This design was run with modified .lib files in place of the original ASAP7 PDK's. Gate delays, capacitances and power were changed (see the excerpt below), so these are not the results of the original ASAP7. The PDK's .lef, .gds and wire RC files are unchanged.

`config.mk`:
```
export PLATFORM = asap7
export DESIGN_NAME = vc_arbiter
export DESIGN_NICKNAME = d
export VERILOG_FILES = /design/src/rtl/vc_arbiter.sv
export SDC_FILE = /design/constraint.sdc
export NUM_CORES = 1
export LEC_CHECK = 0
export BUFFER_PORTS_ARGS = -buffer_cell BUFx2_ASAP7_75t_R
export CAP_MARGIN = 30
export CORE_MARGIN = 1
export CORE_UTILIZATION = 30
export CORNER = TC
export CTS_BUF_LIST = BUFx4_ASAP7_75t_R BUFx8_ASAP7_75t_R
export CTS_CLUSTER_DIAMETER = 10
export CTS_CLUSTER_SIZE = 28
export DETAILED_ROUTE_END_ITERATION = 12
export GPL_TIMING_DRIVEN = 0
export PLACE_DENSITY = 0.59
export REMOVE_ABC_BUFFERS = 1
export SLEW_MARGIN = 20
export SYNTH_ARGS = -nofsm -noshare
export SYNTH_HDL_FRONTEND = slang
export SYNTH_SLANG_ARGS = --single-unit
export TC_NLDM_LIB_FILES = /design/modified/asap7sc7p5t_AO_RVT_TT_nldm_211120.lib /design/modified/asap7sc7p5t_INVBUF_RVT_TT_nldm_220122.lib /design/modified/asap7sc7p5t_OA_RVT_TT_nldm_211120.lib /design/modified/asap7sc7p5t_SIMPLE_RVT_TT_nldm_211120.lib /design/modified/asap7sc7p5t_SEQ_RVT_TT_nldm_220123.lib
```
`constraint.sdc`:
```
# times in ps, capacitances in fF
create_clock -name clk -period 534 [get_ports clk]
set_clock_uncertainty 10 [all_clocks]
set_input_delay 53.4 -clock clk [delete_from_list [all_inputs] [get_ports clk]]
set_output_delay 53.4 -clock clk [all_outputs]
set_load 2 [all_outputs]
```
`src/rtl/vc_arbiter.sv`:
```
// -----------------------------------------------------------------------------
// vc_arbiter
//
// Drains the two virtual-channel FIFOs (VC0, VC1) and forwards every word to
// one of two destination FIFOs (D0, D1). The destination is chosen by bit
// DEST_BIT of the word: 0 routes to D0, 1 routes to D1.
//
// Pipeline (pop -> push latency is 2 cycles):
//   cycle N   : pop_vc0/pop_vc1 asserted (combinational rd_enable)
//   cycle N+1 : s1_valid/s1_sel hold the popped source; the VC FIFO presents
//               its registered read data on data_vc0/data_vc1
//   cycle N+2 : data_out and push_d0/push_d1 are driven from registers
//
// Pops require both destination almost-full flags to be low, because the
// destination of a word is unknown until its data arrives. Up to two words
// may already be in flight when almost-full rises, so the destination FIFOs
// must keep at least two free slots below their almost-full threshold.
//
// Optional build macro:
//   VC_ARB_ROUND_ROBIN_EN - when defined, VC0 and VC1 alternate whenever both
//                           are non-empty (VC0 wins first after reset/init).
//                           When undefined, VC0 has strict priority.
//
// Ports:
//   clk            in   single clock, everything on posedge
//   reset          in   synchronous active-high reset
//   init           in   low = hold in INIT and flush pipeline/counters
//   empty_vc0/1    in   VC FIFO empty flags
//   data_vc0/1     in   VC FIFO registered read data (valid cycle after pop)
//   almost_full_d0/1 in destination FIFO almost-full flags
//   pop_vc0/1      out  VC FIFO rd_enable (combinational)
//   push_d0/1      out  destination FIFO wr_enable (registered)
//   data_out       out  word to destination FIFOs (registered)
//   state          out  FSM state: RESET=0, INIT=1, IDLE=2, ACTIVE=3
//   idle           out  IDLE with nothing in flight
//   cnt_d0/1       out  words pushed per destination, wrapping
// -----------------------------------------------------------------------------
module vc_arbiter #(
   parameter int DATA_WIDTH = 6,
   parameter int DEST_BIT   = 4,
   parameter int CNT_WIDTH  = 5
) (
   input  logic                  clk,
   input  logic                  reset,
   input  logic                  init,
   input  logic                  empty_vc0,
   input  logic                  empty_vc1,
   input  logic [DATA_WIDTH-1:0] data_vc0,
   input  logic [DATA_WIDTH-1:0] data_vc1,
   input  logic                  almost_full_d0,
   input  logic                  almost_full_d1,
   output logic                  pop_vc0,
   output logic                  pop_vc1,
   output logic                  push_d0,
   output logic                  push_d1,
   output logic [DATA_WIDTH-1:0] data_out,
   output logic [1:0]            state,
   output logic                  idle,
   output logic [CNT_WIDTH-1:0]  cnt_d0,
   output logic [CNT_WIDTH-1:0]  cnt_d1
);

   typedef enum logic [1:0] {
      ST_RESET  = 2'd0,
      ST_INIT   = 2'd1,
      ST_IDLE   = 2'd2,
      ST_ACTIVE = 2'd3
   } state_t;

   localparam logic [CNT_WIDTH-1:0] CNT_ONE = {{(CNT_WIDTH-1){1'b0}}, 1'b1};

   state_t                  state_r;
   state_t                  state_next;

   // Stage 1: a pop was issued last cycle; s1_sel remembers which VC it hit.
   logic                    s1_valid;
   logic                    s1_sel;
   logic [DATA_WIDTH-1:0]   s1_word;

   // Reset and a low init both discard everything in flight.
   logic                    flush;
   logic                    serving;
   logic                    go;

   assign flush   = reset || !init;
   assign serving = (state_r == ST_IDLE) || (state_r == ST_ACTIVE);
   assign go      = !almost_full_d0 && !almost_full_d1;
   assign state   = state_r;

   // The VC FIFO read data is registered inside the FIFO, so the word for a
   // stage-1 entry is simply whichever data bus its source presents now.
   assign s1_word = s1_sel ? data_vc1 : data_vc0;

   // --------------------------------------------------------------------------
   // FSM: state register
   // --------------------------------------------------------------------------
   // NOTE: sequential state uses non-blocking (<=) so every register samples
   // the pre-edge values of the others, independent of block ordering.
   always_ff @(posedge clk) begin
      if (reset) begin
         state_r <= ST_RESET;
      end else begin
         state_r <= state_next;
      end
   end

   // --------------------------------------------------------------------------
   // FSM: next-state logic (reset, then init, then the normal transitions)
   // --------------------------------------------------------------------------
   // NOTE: every combinational output gets a default before any branch, so no
   // path leaves it unassigned and no latch is inferred.
   always_comb begin
      state_next = state_r;
      if (reset) begin
         state_next = ST_RESET;
      end else if (!init) begin
         state_next = ST_INIT;
      end else begin
         case (state_r)
            ST_RESET:  state_next = ST_INIT;
            ST_INIT:   state_next = ST_IDLE;
            ST_IDLE: begin
               if (!empty_vc0 || !empty_vc1) begin
                  state_next = ST_ACTIVE;
               end
            end
            ST_ACTIVE: begin
               // Stay active until the last popped word has left stage 1.
               if (empty_vc0 && empty_vc1 && !s1_valid) begin
                  state_next = ST_IDLE;
               end
            end
            default:   state_next = ST_RESET;
         endcase
      end
   end

`ifdef VC_ARB_ROUND_ROBIN_EN
   // --------------------------------------------------------------------------
   // Round-robin history: 1 = VC1 served last. Starting at VC1 lets VC0 win
   // the first contended cycle.
   // --------------------------------------------------------------------------
   logic last_vc1;

   always_ff @(posedge clk) begin
      if (flush) begin
         last_vc1 <= 1'b1;
      end else if (pop_vc0) begin
         last_vc1 <= 1'b0;
      end else if (pop_vc1) begin
         last_vc1 <= 1'b1;
      end
   end
`endif

   // --------------------------------------------------------------------------
   // FSM: outputs (pop selection and idle)
   // --------------------------------------------------------------------------
   always_comb begin
      pop_vc0 = 1'b0;
      pop_vc1 = 1'b0;
      if (serving && go) begin
`ifdef VC_ARB_ROUND_ROBIN_EN
         if (!empty_vc0 && !empty_vc1) begin
            pop_vc0 = last_vc1;
            pop_vc1 = !last_vc1;
         end else begin
            pop_vc0 = !empty_vc0;
            pop_vc1 = !empty_vc1;
         end
`else
         pop_vc0 = !empty_vc0;
         pop_vc1 = empty_vc0 && !empty_vc1;
`endif
      end
      idle = (state_r == ST_IDLE) && !s1_valid && !push_d0 && !push_d1;
   end

   // --------------------------------------------------------------------------
   // Stage 1: remember that a pop happened and from which VC.
   // --------------------------------------------------------------------------
   // NOTE: only the control bits (valid/select) strictly need clearing to drop
   // in-flight words; the word itself is never stored here, it is taken
   // straight from the FIFO's read register.
   always_ff @(posedge clk) begin
      if (flush) begin
         s1_valid <= 1'b0;
         s1_sel   <= 1'b0;
      end else begin
         s1_valid <= pop_vc0 || pop_vc1;
         s1_sel   <= pop_vc1;
      end
   end

   // --------------------------------------------------------------------------
   // Stage 2: capture the word and raise exactly one destination push.
   // data_out returns to zero on cycles without a transfer.
   // --------------------------------------------------------------------------
   always_ff @(posedge clk) begin
      if (flush) begin
         push_d0  <= 1'b0;
         push_d1  <= 1'b0;
         data_out <= '0;
      end else if (s1_valid) begin
         push_d0  <= !s1_word[DEST_BIT];
         push_d1  <= s1_word[DEST_BIT];
         data_out <= s1_word;
      end else begin
         push_d0  <= 1'b0;
         push_d1  <= 1'b0;
         data_out <= '0;
      end
   end

   // --------------------------------------------------------------------------
   // Per-destination word counters; free-running wrap, no saturation.
   // --------------------------------------------------------------------------
   always_ff @(posedge clk) begin
      if (flush) begin
         cnt_d0 <= '0;
         cnt_d1 <= '0;
      end else begin
         if (push_d0) begin
            cnt_d0 <= cnt_d0 + CNT_ONE;
         end
         if (push_d1) begin
            cnt_d1 <= cnt_d1 + CNT_ONE;
         end
      end
   end

endmodule

```
`asap7_excerpts/config.mk`:
```
# Excerpt of asap7/config.mk
# A value set with ?= is a default, which the design's own settings replace.
export DONT_USE_CELLS          = *x1p*_ASAP7* *xp*_ASAP7*
export DONT_USE_CELLS          += SDF* ICG*
export PLACE_DENSITY ?= 0.60
export MIN_ROUTING_LAYER       ?= M2
export MIN_CLK_ROUTING_LAYER   ?= M4
export MAX_ROUTING_LAYER       ?= M7
```
`asap7_excerpts/tech.lef`:
```
# Excerpt of asap7/lef/asap7_tech_1x_201209.lef
LAYER M1
  TYPE ROUTING ;
  DIRECTION VERTICAL ;
  PITCH 0.036 ;
  WIDTH 0.018 ;
END M1
LAYER M2
  TYPE ROUTING ;
  DIRECTION HORIZONTAL ;
  WIDTH 0.018 ;
  PITCH 0.045 0.036 ;
END M2
LAYER M3
  TYPE ROUTING ;
  DIRECTION VERTICAL ;
  PITCH 0.036 ;
  WIDTH 0.018 ;
END M3
LAYER M4
  TYPE ROUTING ;
  DIRECTION HORIZONTAL ;
  PITCH 0.048 ;
  WIDTH 0.024 ;
END M4
LAYER M5
  TYPE ROUTING ;
  DIRECTION VERTICAL ;
  PITCH 0.048 ;
  WIDTH 0.024 ;
END M5
LAYER M6
  TYPE ROUTING ;
  DIRECTION HORIZONTAL ;
  PITCH 0.064 ;
  WIDTH 0.032 ;
END M6
LAYER M7
  TYPE ROUTING ;
  DIRECTION VERTICAL ;
  PITCH 0.064 ;
  WIDTH 0.032 ;
  TYPE ROUTING ;
  DIRECTION VERTICAL ;
END M7
# Excerpt of asap7/lef/asap7sc7p5t_28_R_1x_220121a.lef
SITE asap7sc7p5t
  CLASS CORE ;
  SIZE 0.054 BY 0.270 ;
END asap7sc7p5t
```
`asap7_excerpts/setRC.tcl`:
```
# Excerpt of asap7/setRC.tcl
# kohm/um and fF/um, for estimates until the routed wires are extracted.
set_layer_rc -layer M2 -resistance 4.62311E-02 -capacitance 1.84542E-01
set_layer_rc -layer M3 -resistance 3.63251E-02 -capacitance 1.53955E-01
set_layer_rc -layer M4 -resistance 2.03083E-02 -capacitance 1.89434E-01
set_layer_rc -layer M5 -resistance 1.93005E-02 -capacitance 1.71593E-01
set_layer_rc -layer M6 -resistance 1.18619E-02 -capacitance 1.76146E-01
set_layer_rc -layer M7 -resistance 1.25311E-02 -capacitance 1.47030E-01
set_wire_rc -signal -resistance 3.23151E-02 -capacitance 1.73323E-01
set_wire_rc -clock -resistance 5.13971E-02 -capacitance 1.44549E-01
```
`asap7_excerpts/modified/cells.lib`:
```
/* modified .lib: these are not the original PDK's values */
/* Excerpt of the modified library that the flow read. It holds, for a selection of cell families,
   the type with the most instances after synthesis of the first run. It also covers part of the
   worst setup path after synthesis of the first run. Delay tables are given for some arcs of that
   path, cut to the rows and columns near its slews and loads. The other tables are samples, cut to
   their first index points. All files have the units and conditions of the first. Everything else
   is left out. */
/* /design/modified/asap7sc7p5t_AO_RVT_TT_nldm_211120.lib (modified) */
library (asap7sc7p5t_AO_RVT_TT_nldm_211120) {
  delay_model : table_lookup;
  capacitive_load_unit (1,ff);
  leakage_power_unit : "1pW";
  time_unit : "1ps";
  voltage_unit : "1V";
  nom_voltage : 0.7;
  lu_table_template (delay_template_7x7_x1) {
    variable_1 : input_net_transition;
    variable_2 : total_output_net_capacitance;
  }
  cell (AO21x1_ASAP7_75t_R) {
    area : 0.08748;
    leakage_power () {
      value : 109.2;
    }
    pin (Y) {
      direction : output;
      function : "(A1 * A2) + (B)";
      timing () {
        related_pin : "A1";
        timing_sense : positive_unate;
        timing_type : combinational;
        cell_rise (delay_template_7x7_x1) {
          index_1 ("5, 10, 20");
          index_2 ("0.72, 1.44");
          values ( \
            "19.0162, 22.7486", \
            "20.2798, 24.0104", \
            "22.6008, 26.3353" \
          );
        }
      }
    }
    pin (A1) {
      direction : input;
      capacitance : 0.600507;
      rise_capacitance : 0.600507;
      fall_capacitance : 0.591277;
    }
    pin (A2) {
      direction : input;
      capacitance : 0.615622;
      rise_capacitance : 0.615622;
      fall_capacitance : 0.615179;
    }
    pin (B) {
      direction : input;
      capacitance : 0.616396;
      rise_capacitance : 0.609671;
      fall_capacitance : 0.616396;
    }
  }
}
/* /design/modified/asap7sc7p5t_INVBUF_RVT_TT_nldm_220122.lib (modified) */
library (asap7sc7p5t_INVBUF_RVT_TT_nldm_211120) {
  lu_table_template (delay_template_7x7_x1) {
    variable_1 : input_net_transition;
    variable_2 : total_output_net_capacitance;
  }
  power_lut_template (power_template_7x7_x1) {
    variable_1 : input_transition_time;
    variable_2 : total_output_net_capacitance;
  }
  cell (BUFx2_ASAP7_75t_R) {
    area : 0.0729;
    leakage_power () {
      value : 87.3126;
    }
    pin (Y) {
      direction : output;
      function : "A";
      timing () {
        related_pin : "A";
        timing_sense : positive_unate;
        timing_type : combinational;
        cell_rise (delay_template_7x7_x1) {
          index_1 ("5, 10, 20");
          index_2 ("1.44, 2.88, 5.76");
          values ( \
            "25.3659, 30.3322, 39.2814", \
            "28.0285, 32.8905, 42.0037", \
            "32.8674, 37.7622, 46.6719" \
          );
        }
      }
    }
    pin (A) {
      direction : input;
      capacitance : 0.683877;
      rise_capacitance : 0.683877;
      fall_capacitance : 0.683814;
    }
  }
  cell (INVx1_ASAP7_75t_R) {
    area : 0.04374;
    leakage_power () {
      value : 31.2069;
    }
    pin (Y) {
      direction : output;
      function : "!A";
      timing () {
        related_pin : "A";
        timing_sense : negative_unate;
        timing_type : combinational;
        cell_rise (delay_template_7x7_x1) {
          index_1 ("5, 10");
          index_2 ("0.72, 1.44, 2.88");
          values ( \
            "7.87415, 11.219, 17.7561", \
            "9.91727, 13.2421, 19.7367" \
          );
        }
      }
      internal_power () {
        related_pin : "A";
        rise_power (power_template_7x7_x1) {
          index_1 ("5, 10, 20");
          index_2 ("0.72, 1.44, 2.88");
          values ( \
            "0.147107, 0.150956, 0.153556", \
            "0.140647, 0.144278, 0.14539", \
            "0.138382, 0.140677, 0.14524" \
          );
        }
      }
    }
    pin (A) {
      direction : input;
      capacitance : 0.905095;
      rise_capacitance : 0.905095;
      fall_capacitance : 0.904685;
    }
  }
}
/* /design/modified/asap7sc7p5t_OA_RVT_TT_nldm_211120.lib (modified) */
library (asap7sc7p5t_OA_RVT_TT_nldm_211120) {
  lu_table_template (delay_template_7x7_x1) {
    variable_1 : input_net_transition;
    variable_2 : total_output_net_capacitance;
  }
  cell (OA211x2_ASAP7_75t_R) {
    area : 0.11664;
    leakage_power () {
      value : 144.186;
    }
    pin (Y) {
      direction : output;
      function : "(A1 * B * C) + (A2 * B * C)";
      timing () {
        related_pin : "A1";
        timing_sense : positive_unate;
        timing_type : combinational;
        cell_rise (delay_template_7x7_x1) {
          index_1 ("5, 10");
          index_2 ("1.44, 2.88, 5.76");
          values ( \
            "34.1245, 39.5552, 48.6224", \
            "35.9522, 41.3897, 50.4461" \
          );
        }
      }
    }
    pin (A1) {
      direction : input;
      capacitance : 0.654043;
      rise_capacitance : 0.647385;
      fall_capacitance : 0.654043;
    }
    pin (A2) {
      direction : input;
      capacitance : 0.692657;
      rise_capacitance : 0.692312;
      fall_capacitance : 0.692657;
    }
    pin (B) {
      direction : input;
      capacitance : 0.527708;
      rise_capacitance : 0.527708;
      fall_capacitance : 0.519316;
    }
    pin (C) {
      direction : input;
      capacitance : 0.541968;
      rise_capacitance : 0.541968;
      fall_capacitance : 0.530447;
    }
  }
}
/* /design/modified/asap7sc7p5t_SIMPLE_RVT_TT_nldm_211120.lib (modified) */
library (asap7sc7p5t_SIMPLE_RVT_TT_nldm_211120) {
  lu_table_template (delay_template_7x7_x1) {
    variable_1 : input_net_transition;
    variable_2 : total_output_net_capacitance;
  }
  power_lut_template (power_template_7x7_x1) {
    variable_1 : input_transition_time;
    variable_2 : total_output_net_capacitance;
  }
  cell (AND2x2_ASAP7_75t_R) {
    area : 0.08748;
    leakage_power () {
      value : 190.228;
    }
    pin (Y) {
      direction : output;
      function : "(A * B)";
      internal_power () {
        related_pin : "B";
        rise_power (power_template_7x7_x1) {
          index_1 ("5, 10, 20");
          index_2 ("1.44, 2.88");
          values ( \
            "0.166342, 0.173873", \
            "0.163129, 0.170577", \
            "0.157342, 0.161664" \
          );
        }
      }
    }
    pin (A) {
      direction : input;
      capacitance : 0.599324;
      rise_capacitance : 0.599324;
      fall_capacitance : 0.582928;
    }
    pin (B) {
      direction : input;
      capacitance : 0.652639;
      rise_capacitance : 0.652271;
      fall_capacitance : 0.652639;
    }
  }
  cell (AND3x2_ASAP7_75t_R) {
    area : 0.10206;
    pin (Y) {
      direction : output;
      function : "(A * B * C)";
      timing () {
        related_pin : "C";
        timing_sense : positive_unate;
        timing_type : combinational;
        cell_rise (delay_template_7x7_x1) {
          index_1 ("20, 40, 80");
          index_2 ("1.44, 2.88");
          values ( \
            "33.1019, 37.5773", \
            "36.4726, 40.999", \
            "41.7981, 46.4326" \
          );
        }
      }
    }
    pin (A) {
      direction : input;
      capacitance : 0.732168;
      rise_capacitance : 0.730566;
      fall_capacitance : 0.732168;
    }
    pin (B) {
      direction : input;
      capacitance : 0.682998;
      rise_capacitance : 0.682998;
      fall_capacitance : 0.668818;
    }
    pin (C) {
      direction : input;
      capacitance : 0.724301;
      rise_capacitance : 0.724301;
      fall_capacitance : 0.709114;
    }
  }
  cell (NAND2x1_ASAP7_75t_R) {
    area : 0.08748;
    leakage_power () {
      value : 74.8131;
    }
    pin (Y) {
      direction : output;
      function : "(!A) + (!B)";
      timing () {
        related_pin : "B";
        timing_sense : negative_unate;
        timing_type : combinational;
        cell_rise (delay_template_7x7_x1) {
          index_1 ("20, 40, 80");
          index_2 ("0.72, 1.44");
          values ( \
            "26.3506, 33.2242", \
            "35.1963, 44.5744", \
            "47.8223, 60.7791" \
          );
        }
      }
    }
    pin (A) {
      direction : input;
      capacitance : 1.25753;
      rise_capacitance : 1.25753;
      fall_capacitance : 1.21154;
    }
    pin (B) {
      direction : input;
      capacitance : 1.25772;
      rise_capacitance : 1.25583;
      fall_capacitance : 1.25772;
    }
  }
  cell (NOR2x1_ASAP7_75t_R) {
    area : 0.08748;
    leakage_power () {
      value : 71.3946;
    }
    pin (Y) {
      direction : output;
      function : "(!A * !B)";
      timing () {
        related_pin : "A";
        timing_sense : negative_unate;
        timing_type : combinational;
        cell_rise (delay_template_7x7_x1) {
          index_1 ("5, 10");
          index_2 ("0.72, 1.44");
          values ( \
            "12.9146, 16.8187", \
            "15.0069, 18.9418" \
          );
        }
      }
    }
    pin (A) {
      direction : input;
      capacitance : 0.991346;
      rise_capacitance : 0.954106;
      fall_capacitance : 0.991346;
    }
    pin (B) {
      direction : input;
      capacitance : 1.00701;
      rise_capacitance : 1.00701;
      fall_capacitance : 1.00456;
    }
  }
  cell (OR3x1_ASAP7_75t_R) {
    area : 0.08748;
    leakage_power () {
      value : 73.102;
    }
    pin (Y) {
      direction : output;
      function : "(A) + (B) + (C)";
    }
    pin (A) {
      direction : input;
      capacitance : 0.739386;
      rise_capacitance : 0.739386;
      fall_capacitance : 0.736765;
    }
    pin (B) {
      direction : input;
      capacitance : 0.691328;
      rise_capacitance : 0.677179;
      fall_capacitance : 0.691328;
    }
    pin (C) {
      direction : input;
      capacitance : 0.691685;
      rise_capacitance : 0.676216;
      fall_capacitance : 0.691685;
    }
  }
  cell (OR4x1_ASAP7_75t_R) {
    area : 0.10206;
    pin (Y) {
      direction : output;
      function : "(A) + (B) + (C) + (D)";
      timing () {
        related_pin : "A";
        timing_sense : positive_unate;
        timing_type : combinational;
        cell_fall (delay_template_7x7_x1) {
          index_1 ("40, 80, 160");
          index_2 ("0.72, 1.44, 2.88");
          values ( \
            "81.6205, 89.7606, 102.892", \
            "99.179, 107.544, 121.558", \
            "125.336, 134.217, 147.986" \
          );
        }
      }
    }
    pin (A) {
      direction : input;
      capacitance : 0.745219;
      rise_capacitance : 0.745219;
      fall_capacitance : 0.740622;
    }
    pin (B) {
      direction : input;
      capacitance : 0.689819;
      rise_capacitance : 0.676343;
      fall_capacitance : 0.689819;
    }
    pin (C) {
      direction : input;
      capacitance : 0.684721;
      rise_capacitance : 0.671286;
      fall_capacitance : 0.684721;
    }
    pin (D) {
      direction : input;
      capacitance : 0.70904;
      rise_capacitance : 0.69349;
      fall_capacitance : 0.70904;
    }
  }
  cell (XNOR2x2_ASAP7_75t_R) {
    area : 0.16038;
    leakage_power () {
      value : 253.095;
    }
    pin (Y) {
      direction : output;
      function : "(A * B) + (!A * !B)";
      timing () {
        related_pin : "A";
        timing_sense : positive_unate;
        timing_type : combinational;
        when : "B";
        cell_rise (delay_template_7x7_x1) {
          index_1 ("5, 10");
          index_2 ("1.44, 2.88");
          values ( \
            "24.5785, 28.7265", \
            "25.8744, 30.0219" \
          );
        }
      }
    }
    pin (A) {
      direction : input;
      capacitance : 1.33254;
      rise_capacitance : 1.3267;
      fall_capacitance : 1.33254;
    }
    pin (B) {
      direction : input;
      capacitance : 1.28828;
      rise_capacitance : 1.28828;
      fall_capacitance : 1.145;
    }
  }
}
/* /design/modified/asap7sc7p5t_SEQ_RVT_TT_nldm_220123.lib (modified) */
library (asap7sc7p5t_SEQ_RVT_TT_nldm_220123) {
  lu_table_template (delay_template_7x7) {
    variable_1 : input_net_transition;
    variable_2 : total_output_net_capacitance;
  }
  power_lut_template (passive_power_template_7x1) {
    variable_1 : input_transition_time;
  }
  cell (DFFHQNx1_ASAP7_75t_R) {
    area : 0.2916;
    leakage_power () {
      value : 170.005;
    }
    pin (QN) {
      direction : output;
      function : "IQN";
      timing () {
        related_pin : "CLK";
        timing_sense : non_unate;
        timing_type : rising_edge;
        cell_fall (delay_template_7x7) {
          index_1 ("5, 10, 20");
          index_2 ("2.88, 5.76, 11.52");
          values ( \
            "91.954, 111.339, 143.524", \
            "94.6656, 114.051, 146.229", \
            "99.7687, 119.159, 151.348" \
          );
        }
      }
    }
    pin (CLK) {
      direction : input;
      capacitance : 0.602915;
      rise_capacitance : 0.602573;
      fall_capacitance : 0.602915;
      internal_power () {
        when : "(!D * !QN)";
        fall_power (passive_power_template_7x1) {
          index_1 ("5, 10");
          values ( \
            "0.677128, 0.673078" \
          );
        }
      }
    }
    pin (D) {
      direction : input;
      capacitance : 0.709704;
      rise_capacitance : 0.709704;
      fall_capacitance : 0.705747;
    }
    ff (IQN,IQNN) {
      clocked_on : "CLK";
      next_state : "!D";
    }
  }
}
```
The following results are with the modified .lib, not the original.
-- The excerpt's cells in the synthesized netlist of the first run
- cells by type (cell ; number ; area of all instances (sq um)):
    INVx1 ; 26 ; 1.137
    DFFHQNx1 ; 21 ; 6.124
    AND2x2 ; 13 ; 1.137
    AO21x1 ; 8 ; 0.700
    NAND2x1 ; 5 ; 0.437
    OR3x1 ; 4 ; 0.350
    OA211x2 ; 3 ; 0.350
    NOR2x1 ; 3 ; 0.262
    XNOR2x2 ; 2 ; 0.321
    AND3x2 ; 2 ; 0.204
    OR4x1 ; 2 ; 0.204
    BUFx2 ; 1 ; 0.073
    types not in the excerpt (6) ; 17 ; 1.852
    total ; 107 ; 13.151

-- Worst setup path after synthesis of the first run, arc by arc
OpenSTA, ideal clock, no wires.
- path kind: flip-flop to flip-flop
- launch clock arrival: 0.0 ps
- arc by arc (cell ; arc ; edge in and out ; input slew (ps) ; fanout ; output load (fF) ; arc delay (ps)):
    DFFHQNx1 ; CLK -> QN ; rise -> fall ; 0.0 ; 6 ; 4.93 ; 103.0
    OR4x1 ; A -> Y ; fall -> fall ; 74.7 ; 2 ; 1.93 ; 109.9
    NAND2x1 ; B -> Y ; fall -> rise ; 47.6 ; 1 ; 0.72 ; 37.7
    AND3x2 ; C -> Y ; rise -> rise ; 47.1 ; 1 ; 0.71 ; 35.1
- arrival time: 285.7 ps
- required time: 492.1 ps
- setup slack: 206.4 ps

The following results are with the modified .lib, not the original.
==> results of run 1 <==
## critical path, cell delays in order, from the launching register on
cell and delay (ps):
DFFHQNx1 114, OR3x1 94, INVx1 29, AND3x1 30, BUFx2 33
## through the flow
step | cells | setup slack, ps | instance area [sq um] | power, mW
2_1_floorplan | 106 | 206 | 13.1 | 0.0613
3_3_place_gp | 195 | 188 | 17.5 | 0.0650
5_1_grt | 209 | 75.6 | 18.6 | 0.0955
4_1_cts | 209 | 87.0 | 18.6 | 0.0939
6_report | 209 | 87.5 | 18.6 | 0.0935
3_5_place_dp | 195 | 187 | 17.5 | 0.0651
## metal layers
metal  GRT usage (%)  vias up  share of wire [%]
M1                 -      445                  -
M2              8.39      490                 39
M3              7.89       51                 41
M4              1.91       29                8.5
M5              3.42        0                 11
M6                 0        0                  0
M7                 0        -                  0
## state kept, by name (all words and copies together) (netlist names)
register and count:
data_out 6, cnt_d0 5, cnt_d1 5, state 2
push_d0 1, s1_sel 1, s1_valid 1
## repair_timing
action | 4_1_cts | 5_1_grt
hold buffers | 10 | 0
hold endpoints to repair | 11 | 0
gates resized for setup | 0 | 0
## Yosys cell counts
cell      instances  area (sq um)
AND5x1            1         0.117
XNOR2x2           2         0.321
AND3x2            2         0.204
DFFHQNx1         21          6.12
OA211x2           3         0.350
AND4x1            1         0.102
INVx1            26          1.14
OR5x1             2         0.233
AO21x1            8         0.700
AND2x2           13          1.14
XOR2x2            2         0.321
NOR2x1            3         0.262
OR4x1             2         0.204
OR3x1             4         0.350
BUFx2             1        0.0729
AND3x1            9         0.787
AND2x4            2         0.292
NAND2x1           5         0.437
## path summary, 6_finish.rpt
| check | end | startpoint | depth (start not counted) | slack [ps] |
|---|---|---|---|---|
| max | pop_vc1 | state[1] | 4 | 87 |
| min | state[0] | reset | 3 | 2 |
| max reg2reg | cnt_d0[3] | push_d0 | 3 | 187 |
| min reg2reg | cnt_d1[3] | cnt_d1[3] | 2 | 111 |
## cell type report
type / instances / share of cell area [%]
sequential: 21 / 32.9
multi-input combinational: 59 / 31.3
timing repair buffer: 51 / 20.0
tap: 48 / 7.52
inverter: 26 / 6.11
clock buffer: 4 / 2.19
## kinds of logic after synthesis
logic type,after synthesis,synth area share (%)
xor+xnor,4,4.88
buf+inv,27,9.20
compound gates,11,7.98
flops,21,46.6
simple gates,44,31.4
## report_power, final
part	total (mW)	internal [mW]	switching, mW	leakage [nW]
registers	0.0552	0.0548	0.000482	3.41
logic	0.00840	0.00469	0.00370	10.5
clock network	0.0298	0.0139	0.0159	0.306
total	0.0935	0.0733	0.0201	14.3
==> flow_metrics.py, run 1 <==
metrics = {
    "timing": {
        "relSlewSlack_pct": 69.4,
        "setup_violations": 0,
        "rsz0062_at_grt": "no",
        "finalMaxSlewViolations": 0,
        "fmax_mhz": 2240,
        "hold_violations": 0,
        "fin_tns_setup_ps": 0,
        "hold_ws_ps": 1.82,
        "worst_pin_slew_ps": 97.9,
        "fin_crit_ps": 447,
        "fin_crit_sh_pct": 83.6,
    },
    "layout": {
        "multi_input_area_sq_um": 5.82,
        "antenna_cells": 0,
        "layout_commonest_cell": "BUFx2",
        "final_cell_mix": "BUFx2, INVx1, DFFHQNx1",
        "seqCellArea_sq_um": 6.12,
        "area.growth.synth_to_final_pct": 41.5,
        "fin_util_pct": 43.6,
        "nets": 181,
        "n_fill_cell": 229,
        "drive_above_1_share_pct": 49.1,
    },
    "global_route": {
        "grt_overflow": 0,
        "grt_pass1_vias": 1026,
        "grt_usage_pct": 4.36,
        "grt_max_degree": 12,
        "grt_pass1_wl_um": 425,
    },
    "power_and_ir_drop": {
        "ir_drop_v": 0.00150,
        "power.leakage_nw": 14.3,
        "power.density_mw_per_mm2": 5020,
    },
    "status": {
        "outcome": "finished clean",
    },
    "floorplanning": {
        "start_util_pct": 30.8,
        "core-area_sq_um": 42.7,
        "pin_count": 42,
        "fp-row-count": 24,
        "die_area_sq_um": 74.3,
        "dieWidth_um": 8.62,
        "die_h_um": 8.62,
    },
    "clock_network": {
        "post-cts-setup-buffer-count": 0,
        "cts_buffer_depth": 2,
        "insertion_delay_ps": 82,
        "tritoncts": "done",
        "htree_levels": 1,
        "cts_buffers": 3,
        "clock_sinks": 21,
        "clockRootBuffer": "BUFx4",
        "path_clk_slew_ps": 37,
    },
    "synthesis": {
        "syn_area_sq_um": 13.2,
        "ys_types": 18,
        "ys_ff_latch": 21,
        "yosysSeqAreaShare_pct": 46.6,
        "netlist_instances": 107,
        "synth_warnings": 1,
        "avgSynthCellArea_sq_um": 0.123,
    },
    "drt": {
        "wl_m2_um": 96,
        "ant_nets": 0,
        "routed-wl-m3_um": 101,
        "remaining_drc_errors": 0,
        "vias": 1015,
        "firstDrtPassIters": 2,
        "wl_um": 247,
        "vias_per_cell": 4.86,
        "drt-initial-drc-count": 10,
        "drt-wirelength-per-cell_um": 1.18,
        "route.m4.wl_um": 21,
    },
    "place": {
        "numPortBuffers": 41,
        "dpl.hpwl_um": 204,
        "routabilityCongestion": 0.504,
    },
    "setup_path": {
        "cp.arrival_ps": 383,
        "cp_max_fo": 4,
        "cp.required_ps": 471,
        "start_kind": "flip-flop",
        "end_kind": "primary output",
        "path_class": "reg -> out",
    },
    "flow_run": {
        "drv_cap": 0,
    },
    "worst_hold_path": {
        "worst_hold_path_type": "in -> reg",
    },
}
No activity file was read; power rests on OpenSTA's default activity.
==> inputs of run 2 (changes only) <==
--- a/config.mk
+++ b/config.mk
@@ -5,6 +5,7 @@
 export SDC_FILE = /design/constraint.sdc
 export NUM_CORES = 1
 export LEC_CHECK = 0
+export ABC_AREA = 1
 export BUFFER_PORTS_ARGS = -buffer_cell BUFx2_ASAP7_75t_R
 export CAP_MARGIN = 30
 export CORE_MARGIN = 1
@@ -15,7 +16,7 @@
 export CTS_CLUSTER_SIZE = 28
 export DETAILED_ROUTE_END_ITERATION = 12
 export GPL_TIMING_DRIVEN = 0
-export PLACE_DENSITY = 0.59
+export PLACE_DENSITY = 0.58
 export REMOVE_ABC_BUFFERS = 1
 export SLEW_MARGIN = 20
 export SYNTH_ARGS = -nofsm -noshare
==> constraint.sdc (replaced) <==
# times in ps, capacitances in fF
create_clock -name clk -period 421 [get_ports clk]
set_clock_uncertainty 10 [all_clocks]
set_input_delay 42.1 -clock clk [delete_from_list [all_inputs] [get_ports clk]]
set_output_delay 42.1 -clock clk [all_outputs]
set_load 2 [all_outputs]
The following results are with the modified .lib, not the original.
==> flow_metrics.py, run 2 <==
metrics = {
    "layout": {
        "antenna_cells": 0,
        "layout_commonest_cell": "BUFx2",
        "drive_above_1_share_pct": 57.0,
        "largestRegisters": "data_out (6), cnt_d0 (5), cnt_d1 (5)",
        "area.growth.synth_to_final_pct": 43.2,
        "finalNonFillerCells": 227,
        "seqCellArea_sq_um": 6.12,
        "multi_input_area_sq_um": 6.27,
        "nets": 199,
        "final_cell_mix": "BUFx2, INVx1, DFFHQNx1",
        "regMostFlops": "data_out",
        "n_fill_cell": 240,
        "largest_reg_flops": 6,
    },
    "clock_network": {
        "cts_buffers": 3,
        "cts_buffer_depth": 2,
        "insertion_delay_ps": 82,
        "post-cts-setup-buffer-count": 0,
        "htree_levels": 1,
        "ctsHoldBuffers": 17,
        "cts_resized": 0,
        "path_clk_slew_ps": 39,
        "clock_sinks": 21,
        "clockRootBuffer": "BUFx4",
        "tritoncts": "done",
    },
    "global_route": {
        "grt.busiest_layer": "M3",
        "grt_use_m4_pct": 1.17,
        "grt_overflow": 0,
        "grt_usage_pct": 4.48,
        "grt_pass1_vias": 1132,
        "grt_max_degree": 12,
        "gr-usage-m3_pct": 9.10,
        "grt_pass1_wl_um": 440,
        "use_m2_pct": 7.93,
    },
    "synthesis": {
        "avgSynthCellArea_sq_um": 0.120,
        "ys.flop_type": "DFFHQNx1",
        "ys_ff_latch": 21,
        "yosysSeqAreaShare_pct": 43.8,
        "netlist_instances": 117,
        "netlist_top_cells_count": "INVx1, DFFHQNx1, AND2x2, AO21x1, AND3x1",
        "ys_types": 17,
        "synth_warnings": 1,
        "async_reset_ff_share_pct": 0,
        "yosysTopAreaCell": "DFFHQNx1",
        "syn_area_sq_um": 14.0,
        "synth_area_leaders": "DFFHQNx1, AND2x2, AO21x1",
        "synth_most_common_cell": "INVx1",
        "yosysTopAreaCellShare_pct": 43.8,
    },
    "drt": {
        "wl_um": 267,
        "vias_per_cell": 4.81,
        "drt-wirelength-per-cell_um": 1.18,
        "drt-initial-drc-count": 8,
        "vias": 1093,
        "ant_nets": 0,
        "firstDrtPassIters": 2,
        "remaining_drc_errors": 0,
    },
    "floorplanning": {
        "fp-row-count": 24,
        "dieWidth_um": 8.83,
        "core-area_sq_um": 43.7,
        "die_h_um": 8.83,
        "pin_count": 42,
        "die_area_sq_um": 77.9,
        "start_util_pct": 32.0,
    },
    "worst_hold_path": {
        "hold_depth": 4,
        "worst_hold_path_type": "in -> reg",
    },
    "power_and_ir_drop": {
        "ir_drop_v": 0.00157,
        "power_mw": 0.121,
        "power.leakage_nw": 15.6,
        "power.density_mw_per_mm2": 6040,
    },
    "place": {
        "numPortBuffers": 41,
        "routabilityCongestion": 0.489,
        "placed_cells": 205,
        "dpl.hpwl_um": 223,
    },
    "timing": {
        "rsz0062_at_grt": "no",
        "setup_violations": 0,
        "relSlewSlack_pct": 72.3,
        "hold_violations": 0,
        "fin_crit_sh_pct": 87.6,
        "fin_crit_ps": 369,
        "worst_pin_slew_ps": 88.8,
        "fmax_mhz": 2710,
        "fin_tns_setup_ps": 0,
        "finalMaxSlewViolations": 0,
    },
    "setup_path": {
        "end_kind": "primary output",
        "path_class": "reg -> out",
        "r2r-end": "push_d0",
        "crit_end": "idle",
        "cp_max_fo": 4,
        "reg2reg_from": "s1_sel",
        "cp-startpoint": "state[1]",
        "rrSetupSlack_ps": 133,
        "start_kind": "flip-flop",
        "reg2reg_depth": 4,
        "cp.required_ps": 369,
        "cp.arrival_ps": 317,
    },
    "status": {
        "outcome": "finished clean",
    },
    "flow_run": {
        "drv_cap": 0,
    },
}
-- run 2: worst max-delay path: stages, from the launching register on --
cell,delay (ps)
DFFHQNx1,110
INVx1,39
AND5x1,49
BUFx2,35
-- run 2: where the power goes --
part / internal (mW) / switching (mW) / total, mW
registers: 0.0694 / 0.000537 / 0.0700
logic: 0.00691 / 0.00525 / 0.0122
clock network: 0.0176 / 0.0211 / 0.0388
-- run 2: layout make-up --
cell class / count / share of cell area, %
sequential: 21 / 30.6
tap: 48 / 6.99
clock buffer: 4 / 2.04
inverter: 32 / 7.57
multi-input combinational: 63 / 31.3
timing repair buffer: 59 / 21.5
-- run 2: how the worst min path moves through the flow --
stage                     slack (ps)         from           to
final                              4  data_vc0[4]  data_out[4]
after global routing               2  data_vc0[4]  data_out[4]
after CTS                        0.2  data_vc0[3]  data_out[3]
after detailed placement          76  data_vc1[4]      push_d0
after global placement            76  data_vc1[4]      push_d0
after floorplan                   46        reset     state[0]
-- run 2: cell families (layout without fill, tap and decap cells) --
kind of cell | Yosys count | after routing | share of synthesized area (%)
AO/OA/AOI/OAI | 22 | 22 | 14.9
buffers and inverters | 33 | 95 | 11.4
flip-flops | 21 | 21 | 43.8
AND/OR/NAND/NOR | 41 | 41 | 29.9
-- run 2: routing by layer --
layer  wire length, um  part of all wire [%]  up-vias
M1                   -                     -      480
M2                  96                    36      544
M3                 126                    47       45
M4                  16                   6.0       24
M5                  28                    10        0
M6                   0                     0        0
M7                   0                     0        -
-- run 2: per-stage QoR --
stage / util (%) / area [sq um] / setup WS, ps / hold WS, ps
2_1_floorplan: - / 13.9 / 157 / 45.7
3_5_place_dp: 41.8 / 18.3 / 144 / 75.8
3_3_place_gp: 41.8 / 18.3 / 149 / 76.2
5_1_grt: 45.8 / 20.0 / 42.3 / 2.10
4_1_cts: 45.6 / 19.9 / 49.9 / 0.165
6_report: 45.8 / 20.0 / 52.1 / 4.19
==> inputs of run 3 (changes only) <==
--- a/config.mk
+++ b/config.mk
@@ -6,7 +6,7 @@
 export NUM_CORES = 1
 export LEC_CHECK = 0
 export ABC_AREA = 1
-export BUFFER_PORTS_ARGS = -buffer_cell BUFx2_ASAP7_75t_R
+export BUFFER_PORTS_ARGS = -buffer_cell BUFx4_ASAP7_75t_R
 export CAP_MARGIN = 30
 export CORE_MARGIN = 1
 export CORE_UTILIZATION = 30
The following results are with the modified .lib, not the original.
==> flow_metrics.py, run 3 (synthesized netlist as in run 2, its figures left out) <==
metrics = {
    "floorplanning": {
        "start_util_pct": 32.0,
        "pin_count": 42,
        "dieWidth_um": 8.83,
        "die_h_um": 8.83,
        "die_area_sq_um": 77.9,
        "fp-row-count": 24,
        "core-area_sq_um": 43.7,
    },
    "place": {
        "routabilityCongestion": 0.486,
        "place_area_sq_um": 19.5,
        "numPortBuffers": 41,
        "dpl.hpwl_um": 217,
        "placed_cells": 205,
    },
    "power_and_ir_drop": {
        "power.internal_mw": 0.0919,
        "power_frac_seq_pct": 58.6,
        "power.leakage_nw": 17.3,
        "switching_share_pct": 23.0,
        "power.density_mw_per_mm2": 5740,
        "ir_drop_v": 0.00148,
        "p_comb_share_pct": 11.2,
        "clkPwrFrac_pct": 30.3,
        "net-switching-power_mw": 0.0275,
    },
    "setup_path": {
        "start_kind": "flip-flop",
        "end_kind": "primary output",
        "path_class": "reg -> out",
        "cp.arrival_ps": 325,
        "cp_max_fo": 4,
        "cp.required_ps": 369,
    },
    "timing": {
        "relSlewSlack_pct": 72.6,
        "setup_violations": 0,
        "worst_pin_slew_ps": 87.7,
        "finalMaxSlewViolations": 0,
        "fin_tns_setup_ps": 0,
        "fmax_mhz": 2650,
        "fin_crit_ps": 377,
        "rsz0062_at_grt": "no",
        "hold_violations": 0,
        "fin_crit_sh_pct": 89.5,
    },
    "global_route": {
        "grt_pass1_wl_um": 436,
        "grt_pass1_vias": 1099,
        "grt_usage_pct": 4.41,
        "grt_max_degree": 13,
        "grt_overflow": 0,
    },
    "status": {
        "outcome": "finished clean",
    },
    "layout": {
        "finalNonFillerCells": 222,
        "layout_commonest_cell": "BUFx4",
        "largest_reg_flops": 6,
        "area.growth.synth_to_final_pct": 48.8,
        "antenna_cells": 0,
        "largestRegisters": "data_out (6), cnt_d0 (5), cnt_d1 (5)",
        "regMostFlops": "data_out",
        "n_fill_cell": 241,
        "multi_input_area_sq_um": 6.27,
        "drive_above_1_share_pct": 55.7,
        "nets": 194,
        "seqCellArea_sq_um": 6.12,
        "final_cell_mix": "BUFx4, INVx1, DFFHQNx1",
        "postLayoutCellArea_sq_um": 20.8,
    },
    "drt": {
        "drt-initial-drc-count": 6,
        "ant_nets": 0,
        "wl_m2_um": 92,
        "remaining_drc_errors": 0,
        "wl_um": 252,
        "routed-wl-m3_um": 116,
        "drt-wirelength-per-cell_um": 1.14,
        "firstDrtPassIters": 2,
        "vias": 1056,
        "route.m4.wl_um": 21,
        "vias_per_cell": 4.76,
    },
    "clock_network": {
        "tritoncts": "done",
        "clock_sinks": 21,
        "path_clk_slew_ps": 41,
        "insertion_delay_ps": 83,
        "cts_buffers": 3,
        "htree_levels": 1,
        "cts_resized": 0,
        "clockRootBuffer": "BUFx4",
        "cts_buffer_depth": 2,
    },
    "flow_run": {
        "drv_cap": 0,
    },
    "worst_hold_path": {
        "worst_hold_path_type": "in -> reg",
    },
}
## run 3: cell types whose count changed in the layout (fill, tap and decap cells not counted), sizes merged
cell	delta
BUF	-6
INV	+1
## run 3: final timing paths
check                                  to  startpoint  depth (start not counted)  slack, ps
worst max-delay path                 idle    state[1]                          3         44
worst min-delay path             state[0]        init                          4         10
worst max register to register    push_d0      s1_sel                          4        135
worst min register to register  cnt_d0[2]   cnt_d0[2]                          2         92
## run 3: timing repair
item	4_1_cts	5_1_grt
hold buffers	13	0
hold endpoints to repair	10	0
setup buffers	0	0
## run 3: stage by stage
step / hold WS, ps / setup WS [ps] / power (mW) / utilization (%)
2_1_floorplan: 45.7 / 157 / 0.0783 / -
3_3_place_gp: 85.8 / 147 / 0.0848 / 44.6
3_5_place_dp: 86.0 / 146 / 0.0849 / 44.6
4_1_cts: 8.46 / 42.1 / 0.120 / 47.6
5_1_grt: 7.92 / 35.7 / 0.122 / 47.6
6_report: 9.91 / 44.0 / 0.119 / 47.6
## run 3: layout make-up
type	count	area share (%)
inverter	32	7.29
multi-input combinational	63	30.1
clock buffer	3	1.47
clock inverter	1	0.280
timing repair buffer	54	24.7
tap	48	6.73
sequential	21	29.4
## run 3: power by group through the flow
stage | Sequential (mW) | Combinational [mW] | Clock (mW)
detailed placement | 0.0732 | 0.0117 | 0
finish | 0.0699 | 0.0133 | 0.0361
floorplan | 0.0731 | 0.00512 | 0
global route | 0.0699 | 0.0139 | 0.0386
global placement | 0.0732 | 0.0116 | 0
CTS | 0.0699 | 0.0135 | 0.0370
## run 3: worst max-delay path, stage by stage (launching register included)
cell	delay (ps)
DFFHQNx1	110
INVx1	40
AND5x1	49
BUFx4	41
## run 3: metal layers
| layer | share of wire, % | global-route usage (%) | vias to the layer above |
|---|---|---|---|
| M2 | 37 | 8.19 | 506 |
| M5 | 8.7 | 3.06 | 0 |
| M6 | 0 | 0 | 0 |
| M3 | 46 | 8.81 | 53 |
| M4 | 8.3 | 1.54 | 27 |
| M7 | 0 | 0 | - |
| M1 | - | - | 470 |
